### src/rtl/gated_sr_latch_sequencer.sv
// Round-robin sequencer that shares one gated SR latch between two requesters.
// Drives setup / enable-pulse / hold on s, r, e and confirms the latch state by readback.
module gated_sr_latch_sequencer #(
    parameter int unsigned SETUP_CYCLES = 1,
    parameter int unsigned PULSE_CYCLES = 2,
    parameter int unsigned HOLD_CYCLES  = 1
) (
    input  logic       clk,
    input  logic       rst_n,
    input  logic [1:0] req,
    input  logic [1:0] op,
    output logic [1:0] gnt,
    output logic       busy,
    output logic       done,
    output logic       err,
    output logic       s,
    output logic       r,
    output logic       e,
    input  logic       q,
    input  logic       notq
);

    typedef enum logic [2:0] {
        ST_IDLE  = 3'd0,
        ST_SETUP = 3'd1,
        ST_PULSE = 3'd2,
        ST_HOLD  = 3'd3,
        ST_CHECK = 3'd4
    } state_t;

    localparam logic [7:0] SETUP_LOAD = 8'(SETUP_CYCLES - 1);
    localparam logic [7:0] PULSE_LOAD = 8'(PULSE_CYCLES - 1);
    localparam logic [7:0] HOLD_LOAD  = 8'(HOLD_CYCLES - 1);

    // Readback is good only when q matches the request and notq is its true complement.
    function automatic logic readback_bad(input logic q_v, input logic notq_v, input logic op_v);
        readback_bad = (q_v != op_v) | (notq_v != ~op_v) | (q_v == notq_v);
    endfunction

    state_t     state_r;
    logic [7:0] cnt_r;
    logic       ptr_r;
    logic       op_r;
    logic [1:0] gnt_r;
    logic       busy_r;
    logic       done_r;
    logic       s_r;
    logic       r_r;
    logic       e_r;
    logic       winner_s;
    logic       err_s;

    // Round-robin pick: on a tie the requester not granted last wins.
    always_comb begin
        winner_s = 1'b0;
        if (req == 2'b11) begin
            winner_s = ~ptr_r;
        end else if (req[1]) begin
            winner_s = 1'b1;
        end else begin
            winner_s = 1'b0;
        end
    end

    // q/notq may only be trusted in CHECK, so err is formed from the live readback there.
    always_comb begin
        err_s = 1'b0;
        if (state_r == ST_CHECK) begin
            err_s = readback_bad(q, notq, op_r);
        end else begin
            err_s = 1'b0;
        end
    end

    // Sequencer FSM; s/r/e/gnt/busy/done are registered so e falls as soon as rst_n drops.
    always_ff @(posedge clk or negedge rst_n) begin
        if (!rst_n) begin
            state_r <= ST_IDLE;
            cnt_r   <= 8'd0;
            ptr_r   <= 1'b1;
            op_r    <= 1'b0;
            gnt_r   <= 2'b00;
            busy_r  <= 1'b0;
            done_r  <= 1'b0;
            s_r     <= 1'b0;
            r_r     <= 1'b0;
            e_r     <= 1'b0;
        end else begin
            case (state_r)
                ST_IDLE: begin
                    done_r <= 1'b0;
                    e_r    <= 1'b0;
                    if (req != 2'b00) begin
                        state_r <= ST_SETUP;
                        gnt_r   <= winner_s ? 2'b10 : 2'b01;
                        op_r    <= op[winner_s];
                        s_r     <= op[winner_s];
                        r_r     <= ~op[winner_s];
                        cnt_r   <= SETUP_LOAD;
                        busy_r  <= 1'b1;
                    end else begin
                        gnt_r  <= 2'b00;
                        busy_r <= 1'b0;
                        s_r    <= 1'b0;
                        r_r    <= 1'b0;
                    end
                end
                ST_SETUP: begin
                    if (cnt_r == 8'd0) begin
                        state_r <= ST_PULSE;
                        e_r     <= 1'b1;
                        cnt_r   <= PULSE_LOAD;
                    end else begin
                        cnt_r <= cnt_r - 8'd1;
                    end
                end
                ST_PULSE: begin
                    if (cnt_r == 8'd0) begin
                        state_r <= ST_HOLD;
                        e_r     <= 1'b0;
                        cnt_r   <= HOLD_LOAD;
                    end else begin
                        cnt_r <= cnt_r - 8'd1;
                    end
                end
                ST_HOLD: begin
                    if (cnt_r == 8'd0) begin
                        state_r <= ST_CHECK;
                        s_r     <= 1'b0;
                        r_r     <= 1'b0;
                        done_r  <= 1'b1;
                    end else begin
                        cnt_r <= cnt_r - 8'd1;
                    end
                end
                ST_CHECK: begin
                    state_r <= ST_IDLE;
                    done_r  <= 1'b0;
                    gnt_r   <= 2'b00;
                    busy_r  <= 1'b0;
                    ptr_r   <= gnt_r[1];
                end
                default: begin
                    state_r <= ST_IDLE;
                    cnt_r   <= 8'd0;
                    gnt_r   <= 2'b00;
                    busy_r  <= 1'b0;
                    done_r  <= 1'b0;
                    s_r     <= 1'b0;
                    r_r     <= 1'b0;
                    e_r     <= 1'b0;
                end
            endcase
        end
    end

    assign gnt  = gnt_r;
    assign busy = busy_r;
    assign done = done_r;
    assign err  = err_s;
    assign s    = s_r;
    assign r    = r_r;
    assign e    = e_r;

endmodule

### config.mk
export PLATFORM = ihp-sg13g2
export DESIGN_NAME = gated_sr_latch_sequencer
export DESIGN_NICKNAME = d
export VERILOG_FILES = /design/src/rtl/gated_sr_latch_sequencer.sv
export SDC_FILE = /design/constraint.sdc
export NUM_CORES = 1
export LEC_CHECK = 0
export BUFFER_PORTS_ARGS = -buffer_cell sg13g2_buf_2
export CORE_UTILIZATION = 45
export DETAILED_ROUTE_END_ITERATION = 8
export GPL_ROUTABILITY_DRIVEN = 1
export PLACE_DENSITY = 0.66
export SYNTH_ARGS = -nofsm -noshare
export SYNTH_HDL_FRONTEND = slang
export SYNTH_SLANG_ARGS = --single-unit
export TNS_END_PERCENT = 10
### constraint.sdc
create_clock -name clk -period 1.38 [get_ports clk]
set_clock_uncertainty 0.15 [all_clocks]
set_input_delay 0.069 -clock clk [delete_from_list [all_inputs] [get_ports clk]]
set_output_delay 0.069 -clock clk [all_outputs]
set_load 0.02 [all_outputs]
==> results by stage, run 1 <==
STA:
- Setup repair after global routing left no endpoint under its margin.
- Setup total negative slack on the finished layout was measured at 0 ns.
- The minimum clock period is 1.29 ns.
- The worst pin sits at a relative slew slack of 89.4%.
- The number of pins with negative max-slew slack in the final report is 0.
- The final-report hold violation count is 0.
- The upper clock frequency limit is 776 MHz.
- Setup violations remaining at the end of the flow were counted as 0.
- At the pin with the least slew margin, the transition time is 0.266 ns.
- The final hold slack is 0.00986 ns.
- The final worst-path cycle share is 93.4%.
- The max-fanout violation count was 0.

Worst setup path:
- The sort of element at the start of the critical path is a flop.
- The critical path in this run is classified as reg -> reg.
- Along the worst path, the maximum fanout reaches 5.
- At the worst endpoint, the arrival time is 1.21 ns.
- The nature of the critical path endpoint is a flop.
- At the worst endpoint, the required time is 1.30 ns.

GRT:
- The number of antenna violations at the first check in global routing is 0.
- The global-route usage over all layers is 5.31%.
- The residual overflow from global routing is 0.
- The first global-routing pass estimated 5630 um of wire.
- The number of global-route vias before repair was 962.
- The largest net degree at the start of global routing is 9.

Placed design:
- Routability-driven placement finished with a final weighted congestion of 0.456.
- The count of input and output buffers is 15.
- The HPWL after detailed placement is 2650 um.

Detailed routing:
- The final layout contains routed wiring with a total length of 3440 um.
- After detailed routing, the number of remaining DRC violations is 0.
- Once detail routing completed, the nets flagged for antenna violations numbered 0.
- The count of routing violations after the opening detailed-route iteration is 86.
- The first detailed-routing pass ran for 4 iterations.
- Dividing the detail-routed wire length by the instance count gives 22.2 um.
- The detailed-route vias per instance is 6.15.
- The routed via count is 954.

Floorplanning:
- The die covers 10100 um2.
- The core region is 3920 um2.
- In this run the core area contains 16 standard-cell rows.
- The boundary pin count is 16.
- In this run the horizontal extent of the chip is 101 um.
- The die height is 101 um.
- The effective utilization at floorplan is 49.3%.
- The number of tap instances is 0.

Logic synthesis:
- In this run, distinct cell masters in the synthesized netlist total 27.
- After synthesis, flip-flops and latches occupy 50.7% of the total area.
- The most used flip-flop cell after synthesis is sg13g2_dfrbpq_1.
- Sorting the synthesized cells by area gives the leading types as sg13g2_dfrbpq_1, sg13g2_o21ai_1, sg13g2_a21oi_1, sg13g2_nand2_1, sg13g2_mux2_1.
- The cell type contributing the most total cell area after synthesis is sg13g2_dfrbpq_1.
- Synthesis handed over a netlist of 121 instances.
- For this run, the number of Yosys warnings is 1.
- The flip-flop and latch count after synthesis is 20.
- In this run the biggest area consumer among cell types represents 50.7% of the synthesized area.
- Averaged over all synthesized cells, the footprint is 16.0 um2.
- In this run the cell area of the synthesized design comes to 1930 um2.
- The number of nets in the synthesized netlist is 129.

Clocking:
- For the worst-skew pair, the clock arrives at the later sink with an insertion delay of 0.20 ns.
- The CTS tree is done.
- The clock root buffer is sg13g2_buf_2.
- In this run the number of H-tree levels came out at 2.
- After clock tree synthesis, the clock-pin slew on the worst setup and hold paths is 0.06 ns.
- The clock sink count is 20.
- The maximum buffer depth of the clock tree is 2.
- The TritonCTS buffer count is 5.

Power:
- The switching power summed over all nets is 0.136 mW.
- The switching share of total power is 14.2%.
- In this run the static leakage power is 116 nW.
- The share of total power in the clock network is 20.2%.
- The largest vdd supply drop is 0.00324 V.
- The ratio of total power to cell area is 425 nW/um2.
- The share of power burned in combinational logic is 3.1%.
- Internal power comes to 0.821 mW.
- Sequential cells burn 76.7% of the power.

Layout:
- The post-route netlist has 14.8% of its cells at a drive strength greater than 1.
- The growth of design area from synthesis to finish is 16.6%.
- Counting the fill cells in the layout gives 213.
- The antenna diode count is 0.
- The final layout contains 165 nets.

Status:
- The flow ran to the end, and the final reports show no timing, DRC or antenna violations.

Min path:
- The worst hold path class is in -> reg.

Run:
- The number of max-cap violations is 0.
placed cells by master (no fill, tap or decap), types with 2 or more instances in the layout:
cell                  count
sg13g2_buf_1             12
sg13g2_nor2b_1            3
sg13g2_a21oi_1            9
sg13g2_dfrbpq_1          20
sg13g2_o21ai_1           17
sg13g2_and3_1             3
sg13g2_nor2_1             6
sg13g2_and2_1             5
sg13g2_nand2_1           11
sg13g2_nor3_1             6
sg13g2_or2_1              2
sg13g2_mux2_1             4
sg13g2_a21o_1             4
sg13g2_buf_2             21
sg13g2_dlygate4sd3_1      5
sg13g2_inv_1             10
sg13g2_nand3_1            7
metrics by stage:
| step | setup slack (ns) | instance area [um2] | power [mW] | instances | util [%] |
|---|---|---|---|---|---|
| CTS | 0.0261 | 2240 | 0.965 | 153 | 57.1 |
| finish | 0.0914 | 2250 | 0.957 | 155 | 57.5 |
| floorplan | 0.191 | 1930 | 0.752 | 121 | - |
| global route | 0.00858 | 2250 | 0.986 | 155 | 57.5 |
| detailed placement | 0.134 | 2110 | 0.769 | 143 | 53.9 |
| global placement | 0.183 | 2110 | 0.768 | 143 | 53.9 |
critical path, stage by stage, from the launching register on:
cell	delay, ns
sg13g2_dfrbpq_1	0.22
sg13g2_nor4_1	0.23
sg13g2_buf_1	0.16
sg13g2_and2_1	0.16
sg13g2_mux2_1	0.18
sg13g2_a21oi_1	0.06
Yosys cell counts (2+ instances only):
cell type	count
sg13g2_and2_1	5
sg13g2_and3_1	3
sg13g2_o21ai_1	17
sg13g2_mux2_1	4
sg13g2_a21o_1	4
sg13g2_nor3_1	6
sg13g2_dfrbpq_1	20
sg13g2_nand2_1	11
sg13g2_buf_1	2
sg13g2_nand3_1	7
sg13g2_or2_1	2
sg13g2_nor2_1	6
sg13g2_inv_1	10
sg13g2_a21oi_1	9
sg13g2_nor2b_1	3
flip-flops by register name, summed over array words and instances, names as in the netlist:
signal,cells
done,1
gnt,2
e,1
busy,1
s,1
ptr_r,1
cnt_r,8
op_r,1
r,1
state_r,3
routing by layer:
metal | GRT usage [%] | up-vias | routed length [um]
Metal5 | 0 | - | 0
Metal4 | 0 | 0 | 163
Metal3 | 7.91 | 34 | 1500
Metal2 | 14.1 | 415 | 1780
Metal1 | - | 505 | -
power by group through the flow:
stage / Sequential, mW / Combinational, mW / Clock, mW
floorplan: 0.746 / 0.00576 / 0
global placement: 0.745 / 0.0228 / 0
detailed placement: 0.745 / 0.0233 / 0
CTS: 0.733 / 0.0303 / 0.201
global route: 0.732 / 0.0338 / 0.220
finish: 0.734 / 0.0299 / 0.193
path summary, 6_finish.rpt:
kind                       startpoint    endpoint  slack [ns]  cells past startpoint
setup / recovery             cnt_r[4]  state_r[0]        0.09                      5
hold / removal                  op[1]           s        0.01                      4
setup reg to reg             cnt_r[4]  state_r[0]        0.09                      5
hold reg to reg              cnt_r[7]    cnt_r[7]        0.15                      1
max in group asynchronous       rst_n           r        0.48                      3
min in group asynchronous       rst_n    cnt_r[0]        0.30                      2
final cells by class:
cell class | instances | area (um2) | area share (%)
Multi-Input combinational cell | 87 | 860 | 38.2
Timing Repair Buffer | 33 | 314 | 13.9
Inverter | 10 | 54.4 | 2.42
Clock buffer | 5 | 45.4 | 2.01
Sequential cell | 20 | 980 | 43.5
logic make-up after synthesis:
family	share of synthesized area, %
and+or+nand+nor	23.1
buffers and inverters	4.79
DFF	50.7
muxes	3.76
AOI/OAI and AO/OA	16.1
xor gates and xnor gates	1.50
what timing repair did:
| item | in CTS | in global routing |
|---|---|---|
| hold buffers | 5 | 0 |
| setup endpoints to repair | 0 | 2 |
| resized for setup | 0 | 0 |
| setup buffers | 0 | 2 |
| endpoints found under the hold margin | 8 | 0 |
Power figures use the tool's default switching activity.
==> run 2: changes to the inputs <==
--- a/config.mk
+++ b/config.mk
@@ -9,7 +9,7 @@
 export CORE_UTILIZATION = 45
 export DETAILED_ROUTE_END_ITERATION = 8
 export GPL_ROUTABILITY_DRIVEN = 1
-export PLACE_DENSITY = 0.66
+export PLACE_DENSITY = 0.7
 export SYNTH_ARGS = -nofsm -noshare
 export SYNTH_HDL_FRONTEND = slang
 export SYNTH_SLANG_ARGS = --single-unit
==> run 2 against run 1 <==
Effect of this change:
- global-route usage about the same
- utilization down 1.2 points
- critical path type unchanged
- wire length down 2.4%
- critical endpoint is now cnt_r[2]
- first-iteration DRC count down 12%
==> results by stage, run 2 (synthesis results as in run 1) <==
Status:
- The flow ran to the end, and the final reports show no timing, DRC or antenna violations.

Detailed routing:
- The routed design has 3360 um of wire.
- The number of nets with antenna violations after routing is 0.
- The count of routing violations after the opening detailed-route iteration is 76.
- The routed via count is 938.
- After detailed routing, the average wire length per cell comes to 22.4 um.
- After detailed routing, the number of remaining DRC violations is 0.
- The number of search-and-repair iterations in the first detailed-routing pass is 4.
- After detailed routing, the number of vias per cell comes to 6.25.

Worst setup path:
- The type of the setup path with the least slack is reg -> reg.
- The critical path goes through nor4_2 > buf_2 > nand4_1 > and2_1 > o21ai_1.
- The largest stage delay on the critical path is 0.22 ns.
- In this run the number of cells on the critical path is 5.
- The worst reg-to-reg setup slack is 0.12 ns.
- The endpoint arrival time on the critical path is 1.17 ns.
- The worst setup path is launched from a flop.
- In this run the worst setup path terminates at cnt_r[2].
- The source of the worst register-to-register timing path is cnt_r[1].
- STA classifies the critical path endpoint as a flop.
- In this run the worst path has a maximum fanout of 8.
- The number of buffers and inverters on the critical path is 1.
- The critical path data required time is 1.29 ns.
- The kind of cell with the highest combined delay on the critical path is simple AND/OR/NAND/NOR gates.
- The worst reg2reg path depth is 5.
- The critical path starts at cnt_r[1].
- The endpoint identified for the worst register-to-register timing path is cnt_r[2].
- The slowest stage of the critical path is the sg13g2_dfrbpq_1 cell.

GRT:
- Across every metal layer, demand over resource in global routing totals 5.33%.
- The number of global-route vias before repair is 969.
- For this run, global-route usage on Metal2 was measured as 13.6%.
- After global routing, the most crowded layer is Metal2.
- The routing usage on Metal4 is 0%.
- The wire length of the first global-routing pass is 5740 um.
- Global routing used 8.36% of the available Metal3 tracks.
- The residual overflow from global routing is 0.
- Entering global routing, the biggest net connects 9 pins.
- The number of antenna violations at the first check in global routing is 0.

Run:
- The number of max-cap violations is 0.

Floorplanning:
- The die width is 101 um.
- The floorplan has 16 rows.
- The die height is 101 um.
- The number of tap instances is 0.
- The die covers 10100 um2.
- The total core area is 3920 um2.
- In this run the count of I/O pins placed on the die edge is 16.
- Once the floorplan was initialized, standard cells occupied 49.3% of the core.

Layout:
- 0 antenna diodes ended up in the layout.
- The top cell types in the final layout, fill and taps aside, are sg13g2_buf_2, sg13g2_dfrbpq_1, sg13g2_o21ai_1.
- Leaving out fill and tap cells, the most frequent cell in the layout is sg13g2_buf_2.
- Cells with a size suffix above 1 make up 15.3% of the layout.
- The growth of design area from synthesis to finish is 14.3%.
- The register bank with the most flops is cnt_r.
- The register with the most flip-flops in the layout has 8 of them.
- The final net count is 160.
- The number of filler cells placed in the layout is 219.
- At the end of the flow the core is filled with cells to 56.3%.
- The total non-filler cell area in the finished layout is 2210 um2.

Clocking:
- The TritonCTS buffer count is 5.
- The CTS tree is done.
- After clock tree synthesis, the clock-pin slew on the worst setup and hold paths is 0.06 ns.
- The clock sink count is 20.
- The later-pin clock latency in the skew report is 0.19 ns.
- In this run the number of H-tree levels came out at 2.
- The clock root buffer is sg13g2_buf_2.
- Buffers added to address setup during post-CTS repair amount to 0.
- The maximum buffer depth of the clock tree is 2.

Placed design:
- The placed standard-cell area is 2100 um2.
- The count of input and output buffers is 15.
- Detailed placement finished with a half-perimeter wire length of 2600 um.
- The congestion estimate from routability-driven global placement came to 0.460.

Power:
- The largest vdd supply drop is 0.00284 V.
- The reported leakage power is 118 nW.
- Summing internal, switching and leakage power gives 0.950 mW.
- The ratio of total power to cell area is 430 nW/um2.

STA:
- The number of pins with negative max-slew slack in the final report was 0.
- The final-report hold violation count is 0.
- In this run the tightest slew margin relative to its limit is 90.8%.
- Setup repair after global routing left no endpoint under its margin.
- In the finished design, the share of the clock period the worst path needs comes to 91.2%.
- The max-fanout violation count was 0.
- The upper clock frequency limit is 795 MHz.
- Setup violations remaining at the end of the flow were counted as 0.
- The minimum clock period is 1.26 ns.
- The slew of the pin with the lowest slew margin is 0.230 ns.
- Setup total negative slack on the finished layout was measured at 0 ns.

Min path:
- The tightest min-delay check is of the in -> reg type.
==> run 2: stage by stage <==
step	cells	hold WS (ns)	worst slack [ns]
after floorplan	121	0.0160	0.191
after global placement	141	0.121	0.162
after detailed placement	141	0.124	0.131
after CTS	150	0.0178	0.0999
after global routing	150	0.0492	0.0353
final	150	0.0256	0.122
==> run 2: worst reg2reg max path, stage by stage, from the launching register on <==
cell and delay [ns]:
sg13g2_dfrbpq_1 0.22, sg13g2_nor4_2 0.19, sg13g2_buf_2 0.16, sg13g2_nand4_1 0.15, sg13g2_and2_1 0.16, sg13g2_o21ai_1 0.09
==> run 2: worst min-delay path by stage <==
stage	to	cells past startpoint	slack, ns	startpoint
finish	s	4	0.03	op[1]
global route	s	4	0.05	op[1]
CTS	s	4	0.02	op[1]
detailed placement	gnt[0]	3	0.12	req[0]
global placement	gnt[0]	3	0.12	req[0]
floorplan	busy	0	0.02	rst_n
==> run 2: repair_timing <==
item / in CTS / in global routing
gates resized for setup: 0 / 1
hold buffers: 4 / 0
endpoints found under the hold margin: 8 / 0
setup endpoints to repair: 0 / 3
==> run 2: area by class of cell <==
type	count	area [um2]	share of cell area (%)
clock buffer	5	45.4	2.05
inverter	10	54.4	2.47
multi-input combinational	87	860	38.9
sequential	20	980	44.4
timing repair buffer	28	269	12.2
==> run 2: where the power goes <==
group          switching, mW  internal [mW]  total (mW)
sequential                 0          0.734       0.735
clock                  0.113         0.0720       0.185
combinational         0.0155         0.0148      0.0303
==> run 2: per-layer routing <==
metal	wire length [um]	vias to the layer above
Metal5	0	-
Metal4	74	0
Metal3	1480	16
Metal2	1810	432
Metal1	-	490
